===== config.mk =====
export PLATFORM = ihp-sg13g2
export DESIGN_NAME = complete_arbiter_flat
export DESIGN_NICKNAME = d
export VERILOG_FILES = /design/src/rtl/complete_arbiter_pkg.sv /design/src/rtl/complete_arbiter_if.sv /design/src/rtl/complete_arbiter_rr_picker.sv /design/src/rtl/complete_arbiter.sv /design/src/flat_wrapper.sv
export SDC_FILE = /design/constraint.sdc
export NUM_CORES = 1
export LEC_CHECK = 0
export ABC_CLOCK_PERIOD_IN_PS = 2350
export BUFFER_PORTS_ARGS = -buffer_cell sg13g2_buf_2
export CAP_MARGIN = 20
export CORE_ASPECT_RATIO = 0.9
export CORE_MARGIN = 30
export CORE_UTILIZATION = 60
export CTS_CLUSTER_SIZE = 4
export DETAILED_ROUTE_END_ITERATION = 10
export PLACE_DENSITY_LB_ADDON = 0.25
export SYNTH_ARGS = -nofsm -noshare
export SYNTH_HDL_FRONTEND = slang
export SYNTH_SLANG_ARGS = --single-unit

===== constraint.sdc =====
create_clock -name clock -period 2.35 [get_ports clock]
set_input_delay 0.1175 -clock clock [delete_from_list [all_inputs] [get_ports clock]]
set_output_delay 0.1175 -clock clock [all_outputs]
set_load 0.03 [all_outputs]

===== src/rtl/complete_arbiter_pkg.sv =====
// Shared defaults and helpers for the CDB completion arbiter.
// FU bit order across the CDB grant bus: ALU low, then MULT, BRANCH, LDST.
package complete_arbiter_pkg;

   localparam int unsigned DEF_N             = 3;
   localparam int unsigned DEF_NUM_FU_ALU    = 3;
   localparam int unsigned DEF_NUM_FU_MULT   = 2;
   localparam int unsigned DEF_NUM_FU_BRANCH = 1;
   localparam int unsigned DEF_NUM_FU_LDST   = 1;
   localparam int unsigned DEF_NUM_FU_TOTAL  = DEF_NUM_FU_ALU + DEF_NUM_FU_MULT +
                                               DEF_NUM_FU_BRANCH + DEF_NUM_FU_LDST;

   // Pointer width for a ring; a one-entry ring still carries a 1-bit pointer.
   function automatic int unsigned ptr_width(input int unsigned ring);
      return (ring > 1) ? $clog2(ring) : 1;
   endfunction

endpackage


===== src/rtl/complete_arbiter_if.sv =====
// Issue/execute <-> completion arbiter signal bundle.
interface complete_arbiter_if
   import complete_arbiter_pkg::*;
#(
   parameter int unsigned N             = DEF_N,
   parameter int unsigned NUM_FU_ALU    = DEF_NUM_FU_ALU,
   parameter int unsigned NUM_FU_MULT   = DEF_NUM_FU_MULT,
   parameter int unsigned NUM_FU_BRANCH = DEF_NUM_FU_BRANCH,
   parameter int unsigned NUM_FU_LDST   = DEF_NUM_FU_LDST,
   parameter int unsigned NUM_FU_TOTAL  = NUM_FU_ALU + NUM_FU_MULT + NUM_FU_BRANCH + NUM_FU_LDST
);
   localparam int unsigned SAW = $clog2(N + 1);

   logic [NUM_FU_ALU-1:0]                alu_req;
   logic [NUM_FU_BRANCH-1:0]             branch_req;
   logic [NUM_FU_MULT-1:0]               mult_cdb_valid;
   logic [NUM_FU_LDST-1:0]               ldst_cdb_valid;
   logic [NUM_FU_MULT-1:0]               mult_cdb_en;
   logic [NUM_FU_LDST-1:0]               ldst_cdb_en;
   logic [N-1:0][NUM_FU_TOTAL-1:0]       complete_gnt_bus;
   logic [SAW-1:0]                       sc_slots_avail;

   modport master (
      output alu_req, branch_req, mult_cdb_valid, ldst_cdb_valid,
      input  mult_cdb_en, ldst_cdb_en, complete_gnt_bus, sc_slots_avail
   );

   modport slave (
      input  alu_req, branch_req, mult_cdb_valid, ldst_cdb_valid,
      output mult_cdb_en, ldst_cdb_en, complete_gnt_bus, sc_slots_avail
   );

endinterface


===== src/rtl/complete_arbiter_rr_picker.sv =====
// Round-robin picker: grants up to max_gnt requests in ring order from ptr,
// and returns the pointer one past the last grant (unchanged if none).
module rr_picker
   import complete_arbiter_pkg::*;
#(
   parameter int unsigned WIDTH  = 4,
   parameter int unsigned MAXGNT = 1,
   localparam int unsigned PW    = ptr_width(WIDTH),
   localparam int unsigned CW    = $clog2(MAXGNT + 1)
) (
   input  logic [WIDTH-1:0] req,
   input  logic [PW-1:0]    ptr,
   input  logic [CW-1:0]    max_gnt,
   output logic [WIDTH-1:0] gnt,
   output logic [PW-1:0]    next_ptr
);

   int unsigned start;
   int unsigned pos;
   int unsigned cnt;
   int unsigned last;
   int unsigned nxt;
   logic        any;

   always_comb begin
      gnt   = '0;
      cnt   = 0;
      last  = 0;
      nxt   = 0;
      any   = 1'b0;
      start = 32'(ptr);
      for (int unsigned i = 0; i < WIDTH; i++) begin
         pos = start + i;
         if (pos >= WIDTH) pos = pos - WIDTH;
         for (int unsigned j = 0; j < WIDTH; j++) begin
            if (pos == j && req[j] && cnt < 32'(max_gnt)) begin
               gnt[j] = 1'b1;
               cnt    = cnt + 1;
               last   = j;
               any    = 1'b1;
            end
         end
      end
      nxt = last + 1;
      if (nxt >= WIDTH) nxt = 0;
      next_ptr = any ? PW'(nxt) : ptr;
   end

endmodule


===== src/rtl/complete_arbiter.sv =====
// Per-cycle CDB slot allocator: reserves slots for multi-cycle FUs one cycle
// ahead, then fills the remaining rows with single-cycle requesters.
module complete_arbiter
   import complete_arbiter_pkg::*;
#(
   parameter int unsigned N             = DEF_N,
   parameter int unsigned NUM_FU_ALU    = DEF_NUM_FU_ALU,
   parameter int unsigned NUM_FU_MULT   = DEF_NUM_FU_MULT,
   parameter int unsigned NUM_FU_BRANCH = DEF_NUM_FU_BRANCH,
   parameter int unsigned NUM_FU_LDST   = DEF_NUM_FU_LDST,
   parameter int unsigned NUM_FU_TOTAL  = NUM_FU_ALU + NUM_FU_MULT + NUM_FU_BRANCH + NUM_FU_LDST
) (
   input  logic               clock,
   input  logic               reset,
   complete_arbiter_if.slave  arb
);

   localparam int unsigned ALU_BASE    = 0;
   localparam int unsigned MULT_BASE   = ALU_BASE + NUM_FU_ALU;
   localparam int unsigned BRANCH_BASE = MULT_BASE + NUM_FU_MULT;
   localparam int unsigned LDST_BASE   = BRANCH_BASE + NUM_FU_BRANCH;

   localparam int unsigned MCW  = NUM_FU_MULT + NUM_FU_LDST;
   localparam int unsigned SCW  = NUM_FU_ALU + NUM_FU_BRANCH;
   localparam int unsigned MCPW = ptr_width(MCW);
   localparam int unsigned SCPW = ptr_width(SCW);
   localparam int unsigned SAW  = $clog2(N + 1);

   typedef logic [$clog2(N)-1:0] mc_cap_t;
   typedef logic [SAW-1:0]       avail_t;

   logic [MCW-1:0]               mc_req, mc_gnt, res_q;
   logic [SCW-1:0]               sc_req, sc_gnt;
   logic [MCPW-1:0]              mc_ptr, mc_ptr_nxt;
   logic [SCPW-1:0]              sc_ptr, sc_ptr_nxt;
   avail_t                       sc_avail;
   logic [N-1:0][NUM_FU_TOTAL-1:0] gnt_bus;
   int unsigned                  k;
   int unsigned                  row;
   int unsigned                  pos;

   assign mc_req = {arb.ldst_cdb_valid, arb.mult_cdb_valid};
   assign sc_req = {arb.branch_req, arb.alu_req};

   // Cap at N-1 so at least one row always remains for single-cycle FUs.
   rr_picker #(.WIDTH(MCW), .MAXGNT(N - 1)) u_mc_pick (
      .req      (mc_req),
      .ptr      (mc_ptr),
      .max_gnt  (mc_cap_t'(N - 1)),
      .gnt      (mc_gnt),
      .next_ptr (mc_ptr_nxt)
   );

   rr_picker #(.WIDTH(SCW), .MAXGNT(N)) u_sc_pick (
      .req      (sc_req),
      .ptr      (sc_ptr),
      .max_gnt  (sc_avail),
      .gnt      (sc_gnt),
      .next_ptr (sc_ptr_nxt)
   );

   always_comb begin
      k = 0;
      for (int unsigned m = 0; m < MCW; m++) k = k + 32'(res_q[m]);
      sc_avail = avail_t'(N - k);
   end

   // Reserved FUs fill rows in ascending FU index, then single-cycle grants in ring order.
   always_comb begin
      gnt_bus = '0;
      row     = 0;
      pos     = 0;
      for (int unsigned m = 0; m < NUM_FU_MULT; m++) begin
         if (res_q[m]) begin
            for (int unsigned r = 0; r < N; r++)
               if (row == r) gnt_bus[r][MULT_BASE + m] = 1'b1;
            row = row + 1;
         end
      end
      for (int unsigned l = 0; l < NUM_FU_LDST; l++) begin
         if (res_q[NUM_FU_MULT + l]) begin
            for (int unsigned r = 0; r < N; r++)
               if (row == r) gnt_bus[r][LDST_BASE + l] = 1'b1;
            row = row + 1;
         end
      end
      for (int unsigned i = 0; i < SCW; i++) begin
         pos = 32'(sc_ptr) + i;
         if (pos >= SCW) pos = pos - SCW;
         for (int unsigned j = 0; j < NUM_FU_ALU; j++) begin
            if (pos == j && sc_gnt[j]) begin
               for (int unsigned r = 0; r < N; r++)
                  if (row == r) gnt_bus[r][ALU_BASE + j] = 1'b1;
               row = row + 1;
            end
         end
         for (int unsigned b = 0; b < NUM_FU_BRANCH; b++) begin
            if (pos == NUM_FU_ALU + b && sc_gnt[NUM_FU_ALU + b]) begin
               for (int unsigned r = 0; r < N; r++)
                  if (row == r) gnt_bus[r][BRANCH_BASE + b] = 1'b1;
               row = row + 1;
            end
         end
      end
   end

   assign arb.mult_cdb_en      = reset ? '0 : mc_gnt[NUM_FU_MULT-1:0];
   assign arb.ldst_cdb_en      = reset ? '0 : mc_gnt[MCW-1:NUM_FU_MULT];
   assign arb.complete_gnt_bus = reset ? '0 : gnt_bus;
   assign arb.sc_slots_avail   = reset ? '0 : sc_avail;

   always_ff @(posedge clock or posedge reset) begin
      if (reset) begin
         res_q  <= '0;
         mc_ptr <= '0;
         sc_ptr <= '0;
      end else begin
         res_q  <= mc_gnt;
         mc_ptr <= mc_ptr_nxt;
         sc_ptr <= sc_ptr_nxt;
      end
   end

endmodule


===== src/flat_wrapper.sv =====
// flat-port wrapper written by rule: the top's interface ports become plain ports
module complete_arbiter_flat import complete_arbiter_pkg::*;
#(
   parameter int unsigned N             = DEF_N,
   parameter int unsigned NUM_FU_ALU    = DEF_NUM_FU_ALU,
   parameter int unsigned NUM_FU_MULT   = DEF_NUM_FU_MULT,
   parameter int unsigned NUM_FU_BRANCH = DEF_NUM_FU_BRANCH,
   parameter int unsigned NUM_FU_LDST   = DEF_NUM_FU_LDST,
   parameter int unsigned NUM_FU_TOTAL  = NUM_FU_ALU + NUM_FU_MULT + NUM_FU_BRANCH + NUM_FU_LDST
)
  (clock, reset, arb_alu_req, arb_branch_req, arb_mult_cdb_valid, arb_ldst_cdb_valid, arb_mult_cdb_en, arb_ldst_cdb_en, arb_complete_gnt_bus, arb_sc_slots_avail);
  complete_arbiter_if #(.N(N), .NUM_FU_ALU(NUM_FU_ALU), .NUM_FU_MULT(NUM_FU_MULT), .NUM_FU_BRANCH(NUM_FU_BRANCH), .NUM_FU_LDST(NUM_FU_LDST), .NUM_FU_TOTAL(NUM_FU_TOTAL)) arb_i ();
  input  logic clock;
  input  logic reset;
  input wire logic [$bits(arb_i.alu_req)-1:0] arb_alu_req;
  input wire logic [$bits(arb_i.branch_req)-1:0] arb_branch_req;
  input wire logic [$bits(arb_i.mult_cdb_valid)-1:0] arb_mult_cdb_valid;
  input wire logic [$bits(arb_i.ldst_cdb_valid)-1:0] arb_ldst_cdb_valid;
  output wire logic [$bits(arb_i.mult_cdb_en)-1:0] arb_mult_cdb_en;
  output wire logic [$bits(arb_i.ldst_cdb_en)-1:0] arb_ldst_cdb_en;
  output wire logic [$bits(arb_i.complete_gnt_bus)-1:0] arb_complete_gnt_bus;
  output wire logic [$bits(arb_i.sc_slots_avail)-1:0] arb_sc_slots_avail;
  assign arb_i.alu_req = arb_alu_req;
  assign arb_i.branch_req = arb_branch_req;
  assign arb_i.mult_cdb_valid = arb_mult_cdb_valid;
  assign arb_i.ldst_cdb_valid = arb_ldst_cdb_valid;
  assign arb_mult_cdb_en = arb_i.mult_cdb_en;
  assign arb_ldst_cdb_en = arb_i.ldst_cdb_en;
  assign arb_complete_gnt_bus = arb_i.complete_gnt_bus;
  assign arb_sc_slots_avail = arb_i.sc_slots_avail;
  complete_arbiter #(.N(N), .NUM_FU_ALU(NUM_FU_ALU), .NUM_FU_MULT(NUM_FU_MULT), .NUM_FU_BRANCH(NUM_FU_BRANCH), .NUM_FU_LDST(NUM_FU_LDST), .NUM_FU_TOTAL(NUM_FU_TOTAL)) u_core (.clock(clock), .reset(reset), .arb(arb_i));
endmodule

---- Word-level counts from Yosys, hierarchy flattened ----
Cells that the tools add are included.
word-level totals
  register bits ........................... 7
operators by class
  $add $sub $neg .......................... 55
  magnitude comparators ................... 33
  equality and inequality tests ........... 54
  mux-type cells .......................... 234
  reductions and logical operators ........ 90
operator list
  kind                                                                                  number
  32-bit two-way mux                                                                    66
  32-bit by 1-bit adder with 32-bit output, second input constant                       39
  32-bit by 2-bit equality test with 1-bit output, second input constant                28
  32-bit zero test                                                                      25
  32-bit by 1-bit equality test with 1-bit output, second input constant                24
  32-bit by 2-bit less-than comparator with 1-bit output                                15
  32-bit by 2-bit less-than comparator with 1-bit output, second input constant         8
  1-bit two-way mux                                                                     163
  32-bit by 3-bit greater-or-equal comparator with 1-bit output, second input constant  4
  32-bit by 3-bit subtractor with 32-bit output, second input constant                  3
  1-bit logical AND                                                                     65
  32-bit by 2-bit greater-or-equal comparator with 1-bit output, second input constant  1
  21-bit two-way mux                                                                    1
  2-bit by 2-bit adder with 3-bit output, second input constant                         3
  2-bit two-way mux                                                                     4
  3-bit by 2-bit subtractor with 4-bit output, second input constant                    2
  2-bit by 1-bit adder with 3-bit output, second input constant                         2
  3-bit by 2-bit greater-or-equal comparator with 1-bit output, second input constant   2
  2-bit by 3-bit subtractor with 4-bit output, second input constant                    1
  2-bit by 3-bit greater-or-equal comparator with 1-bit output, second input constant   1
  2-bit by 2-bit subtractor with 3-bit output, second input constant                    1
  1-bit by 1-bit adder with 2-bit output                                                1
  1-bit by 1-bit adder with 2-bit output, second input constant                         1
  2-bit by 1-bit adder with 2-bit output                                                1
  other kinds (5)                                                                       5

---- Logic depth before layout (Yosys ltp) ----
  depth in word-level cells ............... 79
  mapped depth ............................ 16
  gate-level depth less buffers ........... 10

---- Modules after synthesis ----
A second synthesis with hierarchy kept.
unflattened totals
  cell total of the unflattened synthesis .. 507
  area total of the unflattened synthesis .. 5359.1 um^2
modules (own cells, without submodules)
  module                        sequential area each (um^2)  instances  cells an instance  area each (um^2)
  complete_arbiter              342.9                        1          278                3069.7
  rr_picker (u_core.u_sc_pick)  0.0                          1          170                1703.5
  rr_picker (u_core.u_mc_pick)  0.0                          1          59                 586.0

---- Worst setup path after synthesis ----
Ideal clock, no wire load.
  kind .................................... register to output
  start ................................... register u_core.res_q[1]
  end ..................................... output port arb_complete_gnt_bus[15]
  data required time ...................... 2233 ps
  stages on the path, launching flop included .. 14
  setup slack ............................. 69 ps
  arrival ................................. 2164 ps
  path buffers ............................ 4
  path through ............................ dfrbpq_1 -> buf_4 -> xnor2_1 -> xnor2_1 -> nand3_1 -> a21oi_2 -> buf_4 -> o21ai_1 -> a21o_1 -> buf_4 -> and3_1 -> buf_2 -> or4_1 -> a221oi_1
between the ends
  word-level cells in the longest chain between the ends .. 75
  elaborated cells on any way between the ends .. 136
  classes of those cells .................. add/sub (31); order compare (16); eq/ne (4); mux (55); reduce/logical (30)
ends and longest elaborated chain
  element                                                 line                              RTL
  start: declaration                                      complete_arbiter.sv:32            logic [MCW-1:0] mc_req, mc_gnt, res_q;
  start signal: assignment                                complete_arbiter.sv:118           res_q <= mc_gnt;
  1-bit by 1-bit adder with 2-bit output                  complete_arbiter.sv:64            for (int unsigned m = 0; m < MCW; m++) k = k + 32'(res_q[m]);
  2-bit by 1-bit adder with 2-bit output                  complete_arbiter.sv:64
  2-bit subtractor                                        complete_arbiter.sv:65            sc_avail = avail_t'(N - k);
  1-bit by 2-bit less-than comparator with 1-bit output   complete_arbiter_rr_picker.sv:36  if (pos == j && req[j] && cnt < 32'(max_gnt)) begin
  1-bit logical AND                                       complete_arbiter_rr_picker.sv:36
  1-bit two-way mux                                       complete_arbiter_rr_picker.sv:36
  32-bit by 2-bit less-than comparator with 1-bit output  complete_arbiter_rr_picker.sv:36
  1-bit logical AND                                       complete_arbiter_rr_picker.sv:36
  [... 59 more ...]                                       --
  32-bit by 1-bit adder with 32-bit output                complete_arbiter.sv:101           row = row + 1;
  32-bit two-way mux                                      complete_arbiter.sv:98            if (pos == NUM_FU_ALU + b && sc_gnt[NUM_FU_ALU + b]) begin
  32-bit by 1-bit adder with 32-bit output                complete_arbiter.sv:94            row = row + 1;
  32-bit two-way mux                                      complete_arbiter.sv:91            if (pos == j && sc_gnt[j]) begin
  32-bit by 2-bit equality test with 1-bit output         complete_arbiter.sv:93            if (row == r) gnt_bus[r][ALU_BASE + j] = 1'b1;
  1-bit two-way mux                                       complete_arbiter.sv:93
  1-bit two-way mux *                                     complete_arbiter.sv:91
  21-bit two-way mux *                                    complete_arbiter.sv:109           assign arb.complete_gnt_bus = reset ? '0 : gnt_bus;
  end: declaration                                        flat_wrapper.sv:21                output wire logic [$bits(arb_i.complete_gnt_bus)-1:0] arb_complete_gnt_bus;
Mark *: on every way between the ends. The rest lies on a longest branch, timed or not.

---- Worst setup path after layout ----
  start ................................... register u_core.sc_ptr[0]
  end ..................................... output port arb_complete_gnt_bus[0]
between the ends
  word-level cells in the longest chain between the ends .. 73
  elaborated cells on any way between the ends .. 170
  classes of those cells .................. add/sub (32); order compare (19); eq/ne (12); mux (55); reduce/logical (52)
ends and longest elaborated chain
  element                                                                                                                             line                                                      RTL
  start: declaration                                                                                                                  complete_arbiter.sv:35                                    logic [SCPW-1:0] sc_ptr, sc_ptr_nxt;
  start signal: assignment                                                                                                            complete_arbiter.sv:120                                   sc_ptr <= sc_ptr_nxt;
  2-bit by 3-bit subtractor with 4-bit output / 2-bit by 3-bit greater-or-equal comparator with 1-bit output (equally long branches)  complete_arbiter_rr_picker.sv:34, complete_arbiter.sv:89
  32-bit two-way mux                                                                                                                  complete_arbiter_rr_picker.sv:34, complete_arbiter.sv:89
  32-bit zero test                                                                                                                    complete_arbiter_rr_picker.sv:36, complete_arbiter.sv:91
  1-bit logical AND (2 in a row)                                                                                                      complete_arbiter_rr_picker.sv:36
  1-bit two-way mux                                                                                                                   complete_arbiter_rr_picker.sv:36
  32-bit by 2-bit less-than comparator with 1-bit output                                                                              complete_arbiter_rr_picker.sv:36
  1-bit logical AND                                                                                                                   complete_arbiter_rr_picker.sv:36
  32-bit two-way mux                                                                                                                  complete_arbiter_rr_picker.sv:36
  [... 56 more ...]                                                                                                                   --
  32-bit by 1-bit adder with 32-bit output                                                                                            complete_arbiter.sv:94
  32-bit two-way mux                                                                                                                  complete_arbiter.sv:91
  32-bit by 1-bit adder with 32-bit output                                                                                            complete_arbiter.sv:101
  32-bit two-way mux                                                                                                                  complete_arbiter.sv:98
  32-bit zero test                                                                                                                    complete_arbiter.sv:93
  1-bit two-way mux                                                                                                                   complete_arbiter.sv:93
  1-bit two-way mux *                                                                                                                 complete_arbiter.sv:91
  21-bit two-way mux *                                                                                                                complete_arbiter.sv:109
Marks and branches as above.

==> impl_metrics.env <==
export IMPL_nets=608
export IMPL_ctsHoldBuffers=0
export IMPL_clkLatencyLatePin_ps=170
export IMPL_path_delay_family="simple AND/OR/NAND/NOR gates"
export IMPL_path_class="flop to output pin"
export IMPL_cp_buffers_inverters=6
export IMPL_yosysWarningCount=1
export IMPL_ys_seq_area_frac=0.06942
export IMPL_critical_path_slowest_cell="nor4_2"
export IMPL_cts_max_level=1
export IMPL_layout_drive_gt1_share=0.1756
export IMPL_grtUsageTotal=0.08217
export IMPL_row_count=22
export IMPL_end_kind="output pin"
export IMPL_wl_um=15720
export IMPL_ys_flop_type="dfrbpq_1"
export IMPL_cp_slowest_stage_delay_ps=260
export IMPL_synthTopCellsByCount="57 x nor2_1, 47 x a21oi_1, 42 x nand2_1"
export IMPL_synth_avg_cell_area_um2=10.29
export IMPL_num_io_pins=35
export IMPL_tap_cells=0
export IMPL_drt_iter0_drc=456
export IMPL_max_vdd_ir_drop_v=0.005051
export IMPL_die_area_mm2=0.02274
export IMPL_clock_sinks=7
export IMPL_max_freq_mhz=412.1
export IMPL_synthesis_area_mm2=0.004941
export IMPL_postRouteAntennaNets=0
export IMPL_drt_metal2_wl_um=6504
export IMPL_rsz0062_at_grt="yes"
export IMPL_post_route_min_period_ps=2427
export IMPL_cts_tree="built"
export IMPL_yosysMostFrequentCell="nor2_1"
export IMPL_cp_start_kind="flop"
export IMPL_layoutNonFillerInstCount=598
export IMPL_placed_cells=531
export IMPL_wl_per_cell_um=26.28
export IMPL_drv_fanout=0
export IMPL_slew_violations=0
export IMPL_violations="negative setup slack"
export IMPL_grt_pass1_vias=3642
export IMPL_die_h_um=146.1
export IMPL_status="complete, but fails checks"
export IMPL_area_delta_synth_final_pct=23.14
export IMPL_clockBufferDepth=2
export IMPL_dr_max_layer_used="Metal5"
export IMPL_drc=0
export IMPL_pre_cts_ws_ps=-46.03
export IMPL_setup_viol=9
export IMPL_dr_wl_metal3_um=6950
export IMPL_crit_required_ps=2230
export IMPL_hp_class="primary input to flop"
export IMPL_vias_per_cell=7.140
export IMPL_leakagePower_nw=153.3
export IMPL_fin_util=0.7697
export IMPL_yosysTopAreaCellShare=0.08631
export IMPL_synthCells=480
export IMPL_power_density_mw_per_mm2=408.7
export IMPL_synth_cell_types=35
export IMPL_antenna_found_initial=0
export IMPL_drv_cap=0
export IMPL_via_count=4270
export IMPL_gp_congestion=0.5415
export IMPL_die_x_um=155.7
export IMPL_dr_wl_metal4_um=2060
export IMPL_worst_pin_slew_ps=263.7
export IMPL_design_area_mm2=0.006084
export IMPL_hpwl_um=11460
export IMPL_grt_pass1_wl_um=22330
export IMPL_path_cells="buf_8 -> buf_1 -> mux2_1 -> a22oi_1 -> o21ai_1 -> buf_2 -> or3_1 -> a21oi_1 -> a221oi_1 -> buf_2 -> buf_8 -> and3_2 -> nor4_2 -> nand3b_1 -> a21oi_1 -> buf_2"
export IMPL_port_buffers=31
export IMPL_n_antenna_cell=0
export IMPL_slew_headroom=0.8948
export IMPL_synth_largest_area_cell="a21oi_1"
export IMPL_cp_data_arrival_time_ps=2310
export IMPL_path_max_fanout=6
export IMPL_grt_max_degree=9
export IMPL_setup_slack_ps=-76.53
export IMPL_cts_buffers=3
export IMPL_fin_skew_ps=6.878
export IMPL_synthTopCellsByArea="a21oi_1 8.6%, nor2_1 8.4%, o21ai_1 7.5%, dfrbpq_1 6.9%, nand2_1 6.2%"
export IMPL_ys_ff_latch=7
export IMPL_gr_total_overflow=0
export IMPL_clk_pin_slew_ps=40
export IMPL_path_common_cell="buf_2"
export IMPL_period_share=1.033
export IMPL_hold_violations=0
export IMPL_coreArea_mm2=0.007904
export IMPL_clock_root_buffer="buf_4"
export IMPL_start_util=0.6251
export IMPL_placed_area_mm2=0.005245
export IMPL_dr_pass1_iters=5
==> worst register-to-register path: cells and delay by family (launching register included) <==
kind                   cells  stage delay [ps]
AOI/OAI and AO/OA          3              360
buffers and inverters      7              650
DFF                        1              230
muxes                      1              160
and+or+nand+nor            6              760
==> path summary, 6_finish.rpt <==
check / from / to / slack [ps] / cells after the start
max: u_core.sc_ptr[0]$_DFFE_PP0P_ / arb_complete_gnt_bus[0] / -80 / 16
min: arb_mult_cdb_valid[1] / u_core.res_q[1]$_DFF_PP0_ / 150 / 2
max reg2reg: u_core.sc_ptr[0]$_DFFE_PP0P_ / u_core.sc_ptr[0]$_DFFE_PP0P_ / 60 / 17
min reg2reg: u_core.mc_ptr[1]$_DFFE_PP0P_ / u_core.mc_ptr[1]$_DFFE_PP0P_ / 370 / 2
max in group asynchronous: reset / u_core.res_q[0]$_DFF_PP0_ / 1800 / 3
min in group asynchronous: reset / u_core.sc_ptr[1]$_DFFE_PP0P_ / 290 / 2
==> timing repair <==
item                       in CTS  in global routing
setup buffers                  26                 37
pin swaps                      18                 47
setup endpoints to repair      12                 13
resized for setup              15                 45
==> logic make-up (layout without fill, tap and decap cells) <==
group | Yosys count | after routing | share of synthesized area
AND/OR/NAND/NOR | 251 | 251 | 0.4569
other | 1 | 3 | 0.001469
XOR/XNOR | 12 | 12 | 0.03526
AO/OA/AOI/OAI | 135 | 135 | 0.2819
flip-flops | 7 | 7 | 0.06942
buffers and inverters | 65 | 181 | 0.1172
multiplexers | 9 | 9 | 0.03783
==> per-layer routing <==
layer	vias to the layer above	GRT usage
Metal5	-	0
Metal4	29	0.004703
Metal3	421	0.1401
Metal2	1880	0.1889
Metal1	1940	-
==> cell type report <==
cell class                      count  area (um2)
Tie cell                            3       21.77
Clock inverter                      1       5.443
Clock buffer                        3       43.55
Inverter                           13       70.76
Timing Repair Buffer              164        1432
Multi-Input combinational cell    407        4160
Sequential cell                     7       350.2
Fill cell                         375        1820
==> registers in the layout (all words and copies together) (netlist names) <==
name and flops:
u_core.mc_ptr 2, u_core.sc_ptr 2, u_core.res_q 3
==> per-stage QoR <==
step | total power, mW | hold WS (ps) | setup TNS (ps)
after global placement | 1.898 | 327.7 | 0
after CTS | 2.124 | 154.6 | 0
final | 2.486 | 149.3 | -421.4
after floorplan | 1.552 | 212.5 | 0
after global routing | 2.609 | 149.4 | -1652
after detailed placement | 1.937 | 334.0 | -46.03
==> cell usage in the layout (no fill, tap or decap), types with 8 or more instances in the layout <==
| cell | instances |
|---|---|
| buf_2 | 50 |
| nand2b_1 | 14 |
| nor2_1 | 52 |
| and2_1 | 30 |
| buf_1 | 102 |
| nand4_1 | 10 |
| nand3_1 | 31 |
| nor3_1 | 11 |
| nand2_1 | 37 |
| a22oi_1 | 18 |
| a21oi_1 | 42 |
| inv_1 | 14 |
| a21o_1 | 11 |
| buf_4 | 8 |
| xnor2_1 | 10 |
| or2_1 | 8 |
| a221oi_1 | 15 |
| nor2b_1 | 8 |
| o21ai_1 | 41 |
==> power breakdown <==
group,switching [mW],internal (mW)
Sequential,0.0299,0.202
Combinational,1.27,0.904
Clock,0.0337,0.0480
Total,1.33,1.15
No activity file was read; power rests on OpenSTA's default activity.
